`src/rtl/fp16_pkg.sv`:
```
// Shared FP16 datapath widths and the unpacked-operand record used between stages.
package fp16_pkg;

    localparam int FP16_EXP_W  = 5;
    localparam int FP16_FRAC_W = 10;
    localparam int FP16_SIG_W  = 11;
    localparam int FP16_BIAS   = 15;
    localparam int LZ_W        = 4;

    typedef struct packed {
        logic                   sign;
        logic [FP16_EXP_W-1:0]  exp;
        logic [FP16_FRAC_W-1:0] frac;
    } fp16_t;

endpackage

```
`src/rtl/left_shifter_10.sv`:
```
// Zero-filling left shift of a 10-bit fraction; amounts of 10 or more clear the result.
module left_shifter_10
    import fp16_pkg::*;
(
    input  logic [FP16_FRAC_W-1:0] in,
    input  logic [LZ_W-1:0]        shift_amt,
    output logic [FP16_FRAC_W-1:0] out
);

    assign out = in << shift_amt;

endmodule

```
`src/rtl/lzc_11.sv`:
```
// Combinational leading-zero count of an 11-bit significand; all-zero gives 11.
module lzc_11
    import fp16_pkg::*;
(
    input  logic [FP16_SIG_W-1:0] sig,
    output logic [LZ_W-1:0]       lz
);

    // NOTE: every variable driven in always_comb gets a default first, so no path can infer a latch.
    always_comb begin
        lz = LZ_W'(FP16_SIG_W);
        // Scan upward so the most significant set bit is the last (winning) assignment.
        for (int i = 0; i < FP16_SIG_W; i++) begin
            if (sig[i]) begin
                lz = LZ_W'(FP16_SIG_W - 1 - i);
            end
        end
    end

endmodule

```
`src/rtl/fp16_norm_stage.sv`:
```
// Two-register normalization stage: leading-zero count in S1, shift and exponent clamp into S2.
module fp16_norm_stage
    import fp16_pkg::*;
(
    input  logic                   clk,
    input  logic                   rst,
    input  logic                   in_valid,
    output logic                   in_ready,
    input  logic                   in_sign,
    input  logic [FP16_EXP_W-1:0]  in_exp,
    input  logic [FP16_SIG_W-1:0]  in_sig,
    output logic                   out_valid,
    input  logic                   out_ready,
    output logic                   out_sign,
    output logic [FP16_EXP_W-1:0]  out_exp,
    output logic [FP16_FRAC_W-1:0] out_frac,
    output logic                   out_zero,
    output logic                   out_sub
);

    logic                   v1, v2;
    logic                   s1_sign;
    logic [FP16_EXP_W-1:0]  s1_exp;
    logic [FP16_SIG_W-1:0]  s1_sig;
    logic [LZ_W-1:0]        s1_lz;
    logic [LZ_W-1:0]        in_lz;

    fp16_t                  s2_op;
    logic                   s2_zero, s2_sub;

    logic                   adv2, load;
    logic [FP16_EXP_W-1:0]  e_m1;
    logic [LZ_W-1:0]        shift;
    logic [FP16_FRAC_W-1:0] sh;
    logic                   lead;
    fp16_t                  nxt_op;
    logic                   nxt_zero, nxt_sub;

    assign adv2     = v1 && (!v2 || out_ready);
    assign in_ready = !v1 || adv2;
    assign load     = in_valid && in_ready;

    lzc_11 u_lzc (
        .sig (in_sig),
        .lz  (in_lz)
    );

    // NOTE: sequential state uses non-blocking assignments so every register samples pre-edge values.
    always_ff @(posedge clk or posedge rst) begin
        if (rst) begin
            v1      <= 1'b0;
            v2      <= 1'b0;
            s1_sign <= 1'b0;
            s1_exp  <= '0;
            s1_sig  <= '0;
            s1_lz   <= '0;
        end else begin
            if (load) begin
                v1      <= 1'b1;
                s1_sign <= in_sign;
                s1_exp  <= (in_exp == '0) ? FP16_EXP_W'(1) : in_exp;
                s1_sig  <= in_sig;
                s1_lz   <= in_lz;
            end else if (adv2) begin
                v1 <= 1'b0;
            end

            if (adv2) begin
                v2 <= 1'b1;
            end else if (out_ready) begin
                v2 <= 1'b0;
            end
        end
    end

    // Shift is capped at e-1 so the exponent never drops below the subnormal field value of 1.
    assign e_m1  = s1_exp - FP16_EXP_W'(1);
    assign shift = ({1'b0, s1_lz} < e_m1) ? s1_lz : e_m1[LZ_W-1:0];
    // For a nonzero significand the leading one reaches the hidden slot exactly when unclamped.
    assign lead  = (shift == s1_lz);

    left_shifter_10 u_shift (
        .in        (s1_sig[FP16_FRAC_W-1:0]),
        .shift_amt (shift),
        .out       (sh)
    );

    always_comb begin
        nxt_op.sign = s1_sign;
        nxt_op.exp  = '0;
        nxt_op.frac = sh;
        nxt_zero    = 1'b0;
        nxt_sub     = 1'b0;
        if (s1_sig == '0) begin
            nxt_op.frac = '0;
            nxt_zero    = 1'b1;
        end else if (lead) begin
            nxt_op.exp = s1_exp - {1'b0, shift};
        end else begin
            nxt_sub = 1'b1;
        end
    end

    always_ff @(posedge clk or posedge rst) begin
        if (rst) begin
            s2_op   <= '0;
            s2_zero <= 1'b0;
            s2_sub  <= 1'b0;
        end else if (adv2) begin
            s2_op   <= nxt_op;
            s2_zero <= nxt_zero;
            s2_sub  <= nxt_sub;
        end
    end

    assign out_valid = v2;
    assign out_sign  = s2_op.sign;
    assign out_exp   = s2_op.exp;
    assign out_frac  = s2_op.frac;
    assign out_zero  = s2_zero;
    assign out_sub   = s2_sub;

endmodule

```
`config.mk`:
```
export PLATFORM = ihp-sg13g2
export DESIGN_NAME = fp16_norm_stage
export DESIGN_NICKNAME = d
export VERILOG_FILES = /design/src/rtl/fp16_pkg.sv /design/src/rtl/left_shifter_10.sv /design/src/rtl/lzc_11.sv /design/src/rtl/fp16_norm_stage.sv
export SDC_FILE = /design/constraint.sdc
export NUM_CORES = 1
export LEC_CHECK = 0
export ABC_CLOCK_PERIOD_IN_PS = 2110
export BUFFER_PORTS_ARGS = -buffer_cell sg13g2_buf_2
export CAP_MARGIN = 20
export CORE_MARGIN = 25
export CORE_UTILIZATION = 46
export DETAILED_ROUTE_END_ITERATION = 6
export HOLD_SLACK_MARGIN = 0.1
export PLACE_DENSITY_LB_ADDON = 0.12
export SLEW_MARGIN = 20
export SYNTH_ARGS = -nofsm -noshare
export SYNTH_HDL_FRONTEND = slang
export SYNTH_SLANG_ARGS = --single-unit
```
`constraint.sdc`:
```
create_clock -name clk -period 2.11 [get_ports clk]
set_input_delay 0.422 -clock clk [delete_from_list [all_inputs] [get_ports clk]]
set_output_delay 0.422 -clock clk [all_outputs]
set_load 0.05 [all_outputs]
```
== Word level (Yosys, flattened, before mapping) ==
Index checks and enable logic that the tools add are counted.
Storage, ports and cells
  bits of input ports: 21
  flip-flop bits (word level): 41
  output and inout port bits: 20
Cells by class
  $lt $le $gt $ge: 1
  multiplexer cells: 23
  $add $sub $neg: 2
  eq/ne operators: 1
  reduce and logical (&&, ||, !) cells: 10
  shift-type cells: 1
Operator list (number)
  $mux W4: 9
  $mux W5: 3
  $logic_not A11 Y1: 1
  $mux W10: 1
  $shl A10 B4 Y10: 1
  $mux W1: 8
  $logic_not A5 Y1: 1
  $lt A4 B5 Y1: 1
  $sub A5 B1 Y5 const B: 1
  $sub A5 B4 Y5: 1
  $eq A4 B4 Y1: 1
  $mux W2: 2
  $reduce_bool A2 Y1: 2
  $logic_and A1 B1 Y1: 2
  $logic_not A1 Y1: 2
  $logic_or A1 B1 Y1: 2

== Logic depth before layout (Yosys ltp) ==
Gate-level depths: netlist of the first run.
  word-level depth: 11
  gate-level depth with buffers: 11
  depth with buffers taken out: 9

== Hierarchy ==
From an unflattened synthesis of the first run, not the netlist that was laid out.
Unflattened totals
  cell total of the unflattened synthesis: 306
  area, all modules: 4831.1 µm²
Modules (own cells, without submodules)
  fp16_norm_stage: instances 1, area each 3924.0 µm², seq. area each 2008.5 µm², cells each 229
  left_shifter_10: instances 1, area each 716.5 µm², seq. area each 0.0 µm², cells each 57
  lzc_11: instances 1, area each 190.5 µm², seq. area each 0.0 µm², cells each 20

== Worst setup path after synthesis of the first run ==
OpenSTA, ideal clock, no wires.
  kind: reg2reg
  from: register s1_exp[0]
  to: register s2_op, in the netlist out_frac[6]
  arrival: 1.541 ns
  cell stages (with the launch flop): 12
  slack: 0.450 ns
  buffers on the path: 2
  cells stage by stage: dfrbpq_1 > buf_16 > nand2b_2 > a221oi_1 > or3_1 > a21o_1 > nor3_2 > nor2_2 > buf_8 > mux2_1 > mux4_1 > a21o_1
Between the ends
  longest elaborated chain between the ends: 5
RTL lines
  start: declaration: line fp16_norm_stage.sv:23  | logic [FP16_EXP_W-1:0] s1_exp;
  start signal: assignment: line fp16_norm_stage.sv:61  | s1_exp <= (in_exp == '0) ? FP16_EXP_W'(1) : in_exp;
  $sub A5 B1 Y5 *: line fp16_norm_stage.sv:77  | assign e_m1 = s1_exp - FP16_EXP_W'(1);
  $lt A4 B5 Y1: line fp16_norm_stage.sv:78  | assign shift = ({1'b0, s1_lz} < e_m1) ? s1_lz : e_m1[LZ_W-1:0];
  $mux W4 *: line fp16_norm_stage.sv:78
  $shl A10 B4 Y10 *: line left_shifter_10.sv:10  | assign out = in << shift_amt;
  $mux W10 *: line fp16_norm_stage.sv:94  | if (s1_sig == '0) begin
  end signal: assignment: line fp16_norm_stage.sv:110  | s2_op <= nxt_op;
  end: declaration: line fp16_norm_stage.sv:28  | fp16_t s2_op;
Mark *: on every way between the ends. The rest lies on a longest branch, timed or not.
A chain may end at the register's enable or synchronous reset.

== Worst setup path after layout of the first run ==
Ends and elaborated chain as after synthesis.

==> results of run 1 <==
-- cell usage in the layout, fill, tap and decap left out --
cell type and n:
a21o_1 8, a21oi_1 11, a21oi_2 3, a221oi_1 5, a22oi_1 7, and2_1 8, and3_1 3, and4_1 1
buf_1 20, buf_2 40, buf_4 9, dfrbpq_1 41, inv_1 36, mux2_1 23, mux2_2 2, mux4_1 5
nand2_1 18, nand2_2 1, nand2b_1 8, nand2b_2 1, nand3_1 10, nand3b_1 5, nor2_1 15, nor2_2 1
nor2b_1 1, nor3_1 11, nor3_2 2, nor4_1 8, o21ai_1 22, or3_1 2, xnor2_1 6, xor2_1 3
-- registers in the layout, summed over array words and instances, names as in the netlist --
| signal | cells |
|---|---|
| s1_sig | 11 |
| s1_sign | 1 |
| s1_exp | 5 |
| out_frac | 10 |
| out_exp | 5 |
| out_valid | 1 |
| out_sign | 1 |
| v1 | 1 |
| s1_lz | 4 |
| out_sub | 1 |
| out_zero | 1 |
-- cell families (layout without fill, tap and decap cells) --
family	Yosys count	count (layout)
and+or+nand+nor	95	95
xor gates and xnor gates	9	9
muxes	30	30
buffers and inverters	42	105
AOI/OAI and AO/OA	56	56
DFF	41	41
-- worst max-delay path, cell delays in order (launching register included) --
cell	delay (ps)
dfrbpq_1	270
nand2b_2	160
a221oi_1	100
nor3_1	180
a21o_1	150
a21oi_2	120
nor2_2	210
buf_1	210
nor2_1	80
mux4_1	200
a21o_1	120
-- stage by stage --
| step | utilization [%] | instances | hold WS [ps] | setup slack [ps] | cell area [um2] |
|---|---|---|---|---|---|
| 2_1_floorplan | - | 273 | 283 | 450 | 4620 |
| 6_report | 52.2 | 336 | 286 | 182 | 5100 |
| 5_1_grt | 52.2 | 336 | 310 | 36.2 | 5100 |
| 3_3_place_gp | 50.5 | 320 | 271 | 301 | 4930 |
| 3_5_place_dp | 50.5 | 320 | 275 | 234 | 4930 |
| 4_1_cts | 52.2 | 336 | 288 | 211 | 5100 |
-- power groups by stage --
stage	sequential, mW	combinational [mW]	clock (mW)
floorplan	1.49	0.382	0
global placement	1.34	0.692	0
detailed placement	1.34	0.693	0
CTS	1.33	0.695	0.363
global route	1.34	0.747	0.395
finish	1.32	0.687	0.348
-- layer usage --
metal / up-vias / GRT usage, % / part of all wire (%)
Metal1: 1114 / - / -
Metal2: 959 / 12.4 / 48
Metal3: 17 / 9.62 / 52
Metal4: 0 / 0 / 0.70
Metal5: - / 0 / 0
-- worst max-delay path by stage --
stage,cells past startpoint,slack [ps],endpoint
after CTS,10,210,out_frac[6]$_DFFE_PP0P_
after global routing,10,40,out_frac[6]$_DFFE_PP0P_
after floorplan,11,450,out_frac[6]$_DFFE_PP0P_
after detailed placement,10,230,out_frac[6]$_DFFE_PP0P_
after global placement,10,300,out_frac[6]$_DFFE_PP0P_
final,10,180,out_frac[6]$_DFFE_PP0P_
-- cell type report --
type                    count  area, um2  area share [%]
flip-flops and latches     41       2010            39.4
clock inverters             7       38.1           0.748
repair buffers             60        508            9.97
clock buffers               9        131            2.56
multi-input cells         190       2250            44.2
inverters                  29        158            3.10
==> reports/metrics.csv, run 1 <==
stage;metric;value;unit
logic_synthesis;synth_xor_area_share;2.83;%
sta;slew_headroom;89.3;%
logic_synthesis;ys_types;34;
cells_and_area;area_growth;10.3;%
worst_setup_path;required;2220;ps
place;port_buffers;40;
logic_synthesis;yosys.area.top_type;dfrbpq_1;
sta;fmax;0.519;GHz
clock_tree;cts_tree;built;
die;dieArea;22600;um2
place;dp_hpwl;6710;um
die;die_w;150;um
clock_tree;cts_made_buffers;9;
route;routed_wl;8440;um
pwr;p_per_area;463;nW/um2
min_path;min_delay_path_depth;2;
sta;slew_violations;0;
logic_synthesis;synth_seq_cells;41;
route;wl_per_cell;25.1;um
worst_setup_path;end_kind;flop;
logic_synthesis;synth_comb_area_leader;simple AND/OR/NAND/NOR gates;
clock_tree;ctsResizeCount;0;
logic_synthesis;yosys.area_share.simple;19.1;%
sta;finalHoldViolCount;0;
logic_synthesis;synth_compound_area_share;12.8;%
logic_synthesis;yosysMostFrequentCell;dfrbpq_1;
pwr;clockPowerShare;14.8;%
die;core_area;9770;um2
sta;fin_crit;1930;ps
worst_setup_path;startpoint_type;flop;
clock_tree;clk_pin_slew;40;ps
cells_and_area;post_route_cells_drive_above_1_share;17.6;%
pwr;leakagePower;312;nW
status;status;finished, final reports clean;
pwr;combPwrFrac;29.1;%
die;tap-cell-count;0;
worst_setup_path;reg2reg_from;s1_exp[0]$_DFFE_PP0P_;
clock_tree;cts_hold_buf;0;
logic_synthesis;synthFlopType;dfrbpq_1;
global_route;antenna_found_initial;0;
global_route;grt_max_degree;9;
die;io_pins;41;
die;start_util;47.3;%
logic_synthesis;synth_area;4620;um2
cells_and_area;num_antenna_cells;0;
worst_setup_path;path_class;reg -> reg;
logic_synthesis;synth_top_area_share;43.5;%
route;drt_iter0_drc;89;
route;ant_nets;0;
place;gp_congestion;0.507;
sta;finClkSkew;5.16;ps
worst_setup_path;rr_worst_depth;10;
worst_setup_path;rrSetupSlack;180;ps
clock_tree;clockBufferDepth;2;
run;drv_cap;0;
worst_setup_path;worstPathArrival;2040;ps
worst_setup_path;cp_max_fo;8;
pwr;power.switching_fraction;28.4;%
sta;tightest_slew;268;ps
sta;rsz0062_at_grt;false;
route;metal4WireLength;59;um
route;vias;2090;
route;drc;0;
cells_and_area;nFillCells;590;
global_route;grt_remaining_overflow;0;
pwr;p_sw;0.670;mW
sta;drv_fanout;0;
route;dr_wl_metal3;4370;um
clock_tree;clock-root-buffer;buf_4;
pwr;fin_total_pwr;2.36;mW
clock_tree;cts_htree_levels;3;
logic_synthesis;syn_area_per_cell;16.9;um2
route;wl_metal2;4020;um
min_path;holdPathEnd;out_exp[3]$_DFFE_PP0P_;
global_route;grt_pass1_vias;2201;
sta;setup_viol;0;
clock_tree;postCtsSetupBuffers;0;
min_path;worstHoldPathType;reg -> reg;
cells_and_area;finalNetCount;352;
worst_setup_path;startpoint;s1_exp[0]$_DFFE_PP0P_;
logic_synthesis;synthTopCellsByArea;dfrbpq_1, mux2_1, o21ai_1;
global_route;grt_usage;5.45;%
logic_synthesis;ys_top_cells_by_count;dfrbpq_1, inv_1, mux2_1;
logic_synthesis;muxShareOfSynthArea;14.0;%
route;viasPerCell;6.22;
logic_synthesis;syn-instance-count;273;
clock_tree;clk_latency;230;ps
worst_setup_path;r2r-end;out_frac[6]$_DFFE_PP0P_;
route;firstDrtPassIters;4;
sta;tns;0;ps
logic_synthesis;synth.net_count;294;
logic_synthesis;ys_seq_area_share;43.5;%
clock_tree;cts_sinks;41;
die;rows;26;
sta;fin_crit_sh;91.4;%
logic_synthesis;synth_warnings;1;
die;die_y;150;um
global_route;grt_pass1_wl;13500;um
pwr;seq_power_share;56.1;%
min_path;hold_start;out_exp[3]$_DFFE_PP0P_;
pwr;ir_drop;3480;uV
pwr;p_int;1.69;mW
Note: power is estimated with default switching activity, not from simulation.
==> inputs of run 2 (changes only) <==
--- a/config.mk
+++ b/config.mk
@@ -13,6 +13,7 @@
 export DETAILED_ROUTE_END_ITERATION = 6
 export HOLD_SLACK_MARGIN = 0.1
 export PLACE_DENSITY_LB_ADDON = 0.12
+export REMOVE_ABC_BUFFERS = 1
 export SLEW_MARGIN = 20
 export SYNTH_ARGS = -nofsm -noshare
 export SYNTH_HDL_FRONTEND = slang
==> reports/metrics.csv, run 2 (synthesized netlist as in run 1, its figures left out) <==
stage;metric;value;unit
global_route;grt.busiest_layer;Metal2;
sta;tns;0;ps
sta;finClkSkew;6.14;ps
worst_setup_path;worstPathArrival;2030;ps
route;firstDrtPassIters;4;
sta;setup_viol;0;
route;wl_metal2;4400;um
cells_and_area;area_growth;11.2;%
clock_tree;cts_sinks;41;
cells_and_area;regMostFlops;s1_sig;
die;core_area;9770;um2
pwr;leakagePower;312;nW
sta;rsz0062_at_grt;false;
sta;finalHoldViolCount;0;
die;tap-cell-count;0;
clock_tree;cts_made_buffers;9;
global_route;grt_max_degree;9;
status;status;finished, final reports clean;
worst_setup_path;cp_max_fo;8;
route;routed_wl;8640;um
cells_and_area;final_cell_mix;buf_2, dfrbpq_1, inv_1;
global_route;antenna_found_initial;0;
pwr;fin_total_pwr;2.37;mW
sta;fin_crit;1910;ps
die;start_util;47.3;%
pwr;p_per_area;462;nW/um2
route;metal4WireLength;165;um
cells_and_area;finish.utilization;52.6;%
clock_tree;cts_hold_buf;0;
worst_setup_path;end_kind;flop;
die;io_pins;41;
worst_setup_path;path_class;reg -> reg;
sta;fin_crit_sh;90.6;%
clock_tree;cts_tree;built;
route;vias;2119;
worst_setup_path;startpoint_type;flop;
die;die_y;150;um
sta;slew_violations;0;
worst_setup_path;required;2230;ps
place;dp_cells;325;
place;dpl_cell_area;4970;um2
clock_tree;cts_htree_levels;3;
die;dieArea;22600;um2
place;gp_congestion;0.516;
cells_and_area;finalNetCount;357;
route;drc;0;
clock_tree;clockBufferDepth;2;
clock_tree;clock-root-buffer;buf_4;
clock_tree;clk_latency;230;ps
sta;fmax;0.523;GHz
die;rows;26;
global_route;metal2_usage;13.4;%
global_route;grt_pass1_wl;13300;um
cells_and_area;largest_reg_flops;11;
run;drv_cap;0;
place;dp_hpwl;6930;um
route;dr_wl_metal3;4080;um
route;viasPerCell;6.21;
die;die_w;150;um
route;wl_per_cell;25.3;um
global_route;grt_pass1_vias;2172;
global_route;gr-usage-metal3;8.75;%
cells_and_area;post_route_cells_drive_above_1_share;17.6;%
cells_and_area;num_antenna_cells;0;
global_route;grt_usage;5.40;%
global_route;grtUsagemetal4;0;%
route;drt_iter0_drc;127;
place;port_buffers;40;
route;ant_nets;0;
clock_tree;ctsResizeCount;0;
pwr;ir_drop;5240;uV
sta;tightest_slew;287;ps
sta;slew_headroom;88.6;%
cells_and_area;fin_cells;341;
cells_and_area;postLayoutCellArea;5130;um2
clock_tree;postCtsSetupBuffers;0;
min_path;worstHoldPathType;reg -> reg;
clock_tree;clk_pin_slew;50;ps
global_route;grt_remaining_overflow;0;
sta;drv_fanout;0;
run 2: worst paths after layout:
| path | startpoint | endpoint | slack (ps) | cells past startpoint |
|---|---|---|---|---|
| worst max-delay path | s1_exp[0]$_DFFE_PP0P_ | out_frac[6]$_DFFE_PP0P_ | 200 | 10 |
| worst min-delay path | out_sub$_DFFE_PP0P_ | out_sub$_DFFE_PP0P_ | 300 | 2 |
| worst max register to register | s1_exp[0]$_DFFE_PP0P_ | out_frac[6]$_DFFE_PP0P_ | 200 | 10 |
| worst min register to register | out_sub$_DFFE_PP0P_ | out_sub$_DFFE_PP0P_ | 300 | 2 |
| max in group asynchronous | rst | out_frac[1]$_DFFE_PP0P_ | 1120 | 4 |
| min in group asynchronous | rst | s1_exp[1]$_DFFE_PP0P_ | 520 | 2 |
run 2: per-layer routing:
layer   part of all wire [%]  vias to the layer above
Metal5                     0                        -
Metal4                   1.9                        0
Metal3                    47                       38
Metal2                    51                      956
Metal1                     -                     1125
run 2: worst max-delay path, stage by stage, from the launching register on:
cell      delay [ps]
dfrbpq_1         280
nand2b_2         170
a221oi_1         100
nor3_1           180
a21o_1           150
a21oi_2          120
nor2_2           220
buf_1            200
nor2_1            80
mux4_1           190
a21o_1           120
run 2: where the power goes:
group          switching, mW  internal (mW)
clock                  0.187          0.167
sequential            0.0825           1.24
combinational          0.413          0.279
total                  0.682           1.69
run 2: area by class of cell:
cell class,count,area [um2]
clock buffer,9,131
fill,564,4630
timing repair buffer,65,546
sequential,41,2010
inverter,29,158
clock inverter,7,38.1
multi-input combinational,190,2250
run 2: stage by stage:
step / hold WS [ps] / setup WS (ps)
after global placement: 275 / 285
after CTS: 296 / 213
final: 297 / 199
after global routing: 317 / 31.9
after detailed placement: 281 / 223
after floorplan: 283 / 314
==> inputs of run 3 (changes only) <==
--- a/config.mk
+++ b/config.mk
@@ -5,6 +5,7 @@
 export SDC_FILE = /design/constraint.sdc
 export NUM_CORES = 1
 export LEC_CHECK = 0
+export ABC_AREA = 1
 export ABC_CLOCK_PERIOD_IN_PS = 2110
 export BUFFER_PORTS_ARGS = -buffer_cell sg13g2_buf_2
 export CAP_MARGIN = 20
==> reports/metrics.csv, run 3 <==
stage;metric;value;unit
logic_synthesis;muxShareOfSynthArea;2.17;%
place;dp_cells;357;
logic_synthesis;yosys.area_share.simple;27.3;%
logic_synthesis;synth_warnings;1;
min_path;worstHoldPathType;reg -> reg;
clock_tree;cts_sinks;41;
cells_and_area;postLayoutCellArea;4860;um2
pwr;fin_total_pwr;2.47;mW
worst_setup_path;worstPathArrival;1910;ps
worst_setup_path;slowest_delay;230;ps
worst_setup_path;crit_chain;xor2_1, inv_1, nand2_1, nand3_1, nand2_2, nand2_2, nand2_2, buf_1, nor2_1, a21oi_2, xnor2_1, nand3_1, nand2_1, nand2_1, nand3_1, nand2_1;
die;core_area;9030;um2
cells_and_area;nFillCells;564;
pwr;p_int;1.70;mW
clock_tree;clk_pin_slew;50;ps
worst_setup_path;path_class;reg -> reg;
pwr;power.switching_fraction;31.2;%
worst_setup_path;startpoint_type;flop;
die;io_pins;41;
sta;slew_violations;0;
clock_tree;clockBufferDepth;2;
logic_synthesis;ys_types;28;
sta;setup_viol;0;
pwr;seq_power_share;55.1;%
cells_and_area;num_antenna_cells;0;
route;viasPerCell;5.59;
logic_synthesis;synthFlopType;dfrbpq_1;
clock_tree;cts_made_buffers;9;
clock_tree;ctsResizeCount;0;
die;dieArea;21400;um2
logic_synthesis;syn-instance-count;303;
cells_and_area;area_growth;13.8;%
pwr;combPwrFrac;30.5;%
sta;finClkSkew;6.42;ps
sta;tns;0;ps
cells_and_area;regMostFlops;s1_sig;
die;die_y;146;um
sta;slew_headroom;90.6;%
clock_tree;cts_hold_buf;0;
die;tap-cell-count;0;
sta;finalHoldViolCount;0;
route;vias;2084;
logic_synthesis;ys_seq_area_share;47.1;%
pwr;ir_drop;3200;uV
worst_setup_path;required;2230;ps
global_route;grt_max_degree;9;
cells_and_area;multi_input_area;1940;um2
sta;fmax;0.558;GHz
worst_setup_path;crit_slowest_cell;dfrbpq_1;
logic_synthesis;yosysMostFrequentCell;nand2_1;
route;drc;0;
place;dpl_cell_area;4690;um2
sta;rsz0062_at_grt;false;
clock_tree;postCtsSetupBuffers;0;
sta;fin_crit;1790;ps
logic_synthesis;ys_top_cells_by_count;nand2_1, dfrbpq_1, o21ai_1;
cells_and_area;post_route_cells_drive_above_1_share;18.8;%
logic_synthesis;synthTopCellsByArea;dfrbpq_1, nand2_1, o21ai_1;
route;drt_iter0_drc;85;
place;port_buffers;40;
place;dp_hpwl;6310;um
logic_synthesis;syn_area_per_cell;14.1;um2
die;start_util;47.3;%
global_route;grt_pass1_vias;2151;
global_route;antenna_found_initial;0;
logic_synthesis;synth_top_area_share;47.1;%
cells_and_area;final_common_cell;nand2_1;
sta;tightest_slew;236;ps
worst_setup_path;crit_path_frequent_cell;nand2_1;
die;die_w;146;um
sta;fin_crit_sh;84.9;%
place;gp_congestion;0.500;
cells_and_area;finalNetCount;389;
logic_synthesis;synth_xor_area_share;2.04;%
cells_and_area;regArea;2010;um2
pwr;p_sw;0.769;mW
pwr;p_per_area;508;nW/um2
logic_synthesis;synth_comb_area_leader;simple AND/OR/NAND/NOR gates;
route;ant_nets;0;
logic_synthesis;yosys.area.top_type;dfrbpq_1;
logic_synthesis;synth_seq_cells;41;
sta;drv_fanout;0;
cells_and_area;largest_reg_flops;11;
global_route;grt_usage;5.15;%
die;rows;25;
global_route;grt_pass1_wl;12400;um
clock_tree;clock-root-buffer;buf_4;
worst_setup_path;cp_max_fo;8;
logic_synthesis;synth_compound_area_share;13.9;%
logic_synthesis;synth_area;4270;um2
route;routed_wl;7770;um
cells_and_area;final_cell_mix;nand2_1, inv_1, buf_2;
pwr;leakagePower;276;nW
route;firstDrtPassIters;4;
cells_and_area;fin_cells;373;
pwr;clockPowerShare;14.3;%
clock_tree;clk_latency;240;ps
clock_tree;cts_htree_levels;3;
run;drv_cap;0;
clock_tree;cts_tree;built;
worst_setup_path;end_kind;flop;
status;status;finished, final reports clean;
global_route;grt_remaining_overflow;0;
route;wl_per_cell;20.8;um
==> run 3: cell count changes after synthesis, sizes merged, moves of 8 or more <==
cell   previous run  this run
nand2            19        75
mux2             25         5
o21ai            22        38
nand3            10        21
inv              29        39
nor3             13         3
nor2             16        25
a21oi            14        22
==> run 3: power groups by stage <==
stage,logic (mW),clock network [mW],registers (mW)
floorplan,0.320,0,1.59
global placement,0.761,0,1.37
detailed placement,0.763,0,1.38
CTS,0.765,0.364,1.36
global route,0.829,0.395,1.38
finish,0.752,0.353,1.36
==> run 3: area by class of cell <==
cell class | count | area share, %
Multi-Input combinational cell | 216 | 39.9
Clock buffer | 9 | 2.69
Timing Repair Buffer | 61 | 10.7
Clock inverter | 7 | 0.785
Inverter | 39 | 4.52
Sequential cell | 41 | 41.4
==> run 3: cells by family after synthesis <==
group	Yosys count
and+or+nand+nor	141
AOI/OAI and AO/OA	64
buffers and inverters	46
DFF	41
xor gates and xnor gates	6
muxes	5
==> run 3: through the flow <==
step	util (%)	setup slack [ps]	hold slack, ps
after floorplan	-	214	268
after detailed placement	51.9	361	280
final	53.8	319	290
after CTS	53.8	336	294
after global placement	51.9	402	278
after global routing	53.8	148	309
==> run 3: path summary, 6_finish.rpt <==
check	start	endpoint	slack, ps	cells after the start
worst max-delay path	s1_exp[0]$_DFFE_PP0P_	out_exp[4]$_DFFE_PP0P_	320	16
worst min-delay path	out_frac[2]$_DFFE_PP0P_	out_frac[2]$_DFFE_PP0P_	290	2
worst max register to register	s1_exp[0]$_DFFE_PP0P_	out_exp[4]$_DFFE_PP0P_	320	16
worst min register to register	out_frac[2]$_DFFE_PP0P_	out_frac[2]$_DFFE_PP0P_	290	2
max in group asynchronous	rst	out_exp[1]$_DFFE_PP0P_	1090	4
min in group asynchronous	rst	out_valid$_DFFE_PP0P_	500	2
==> run 3: worst max-delay path: cells and delay by family, from the launching register on <==
family	cells	cell delay (ps)
AO/OA/AOI/OAI	1	150
XOR/XNOR	2	310
buffers and inverters	2	230
flip-flops	1	230
AND/OR/NAND/NOR	11	750
==> run 3: per-layer routing <==
layer | global-route usage [%] | share of wire, % | up-vias | wire length [um]
Metal1 | - | - | 1162 | -
Metal2 | 12.7 | 52 | 908 | 4010
Metal3 | 8.38 | 48 | 14 | 3690
Metal4 | 0 | 0.77 | 0 | 60
Metal5 | 0 | 0 | - | 0
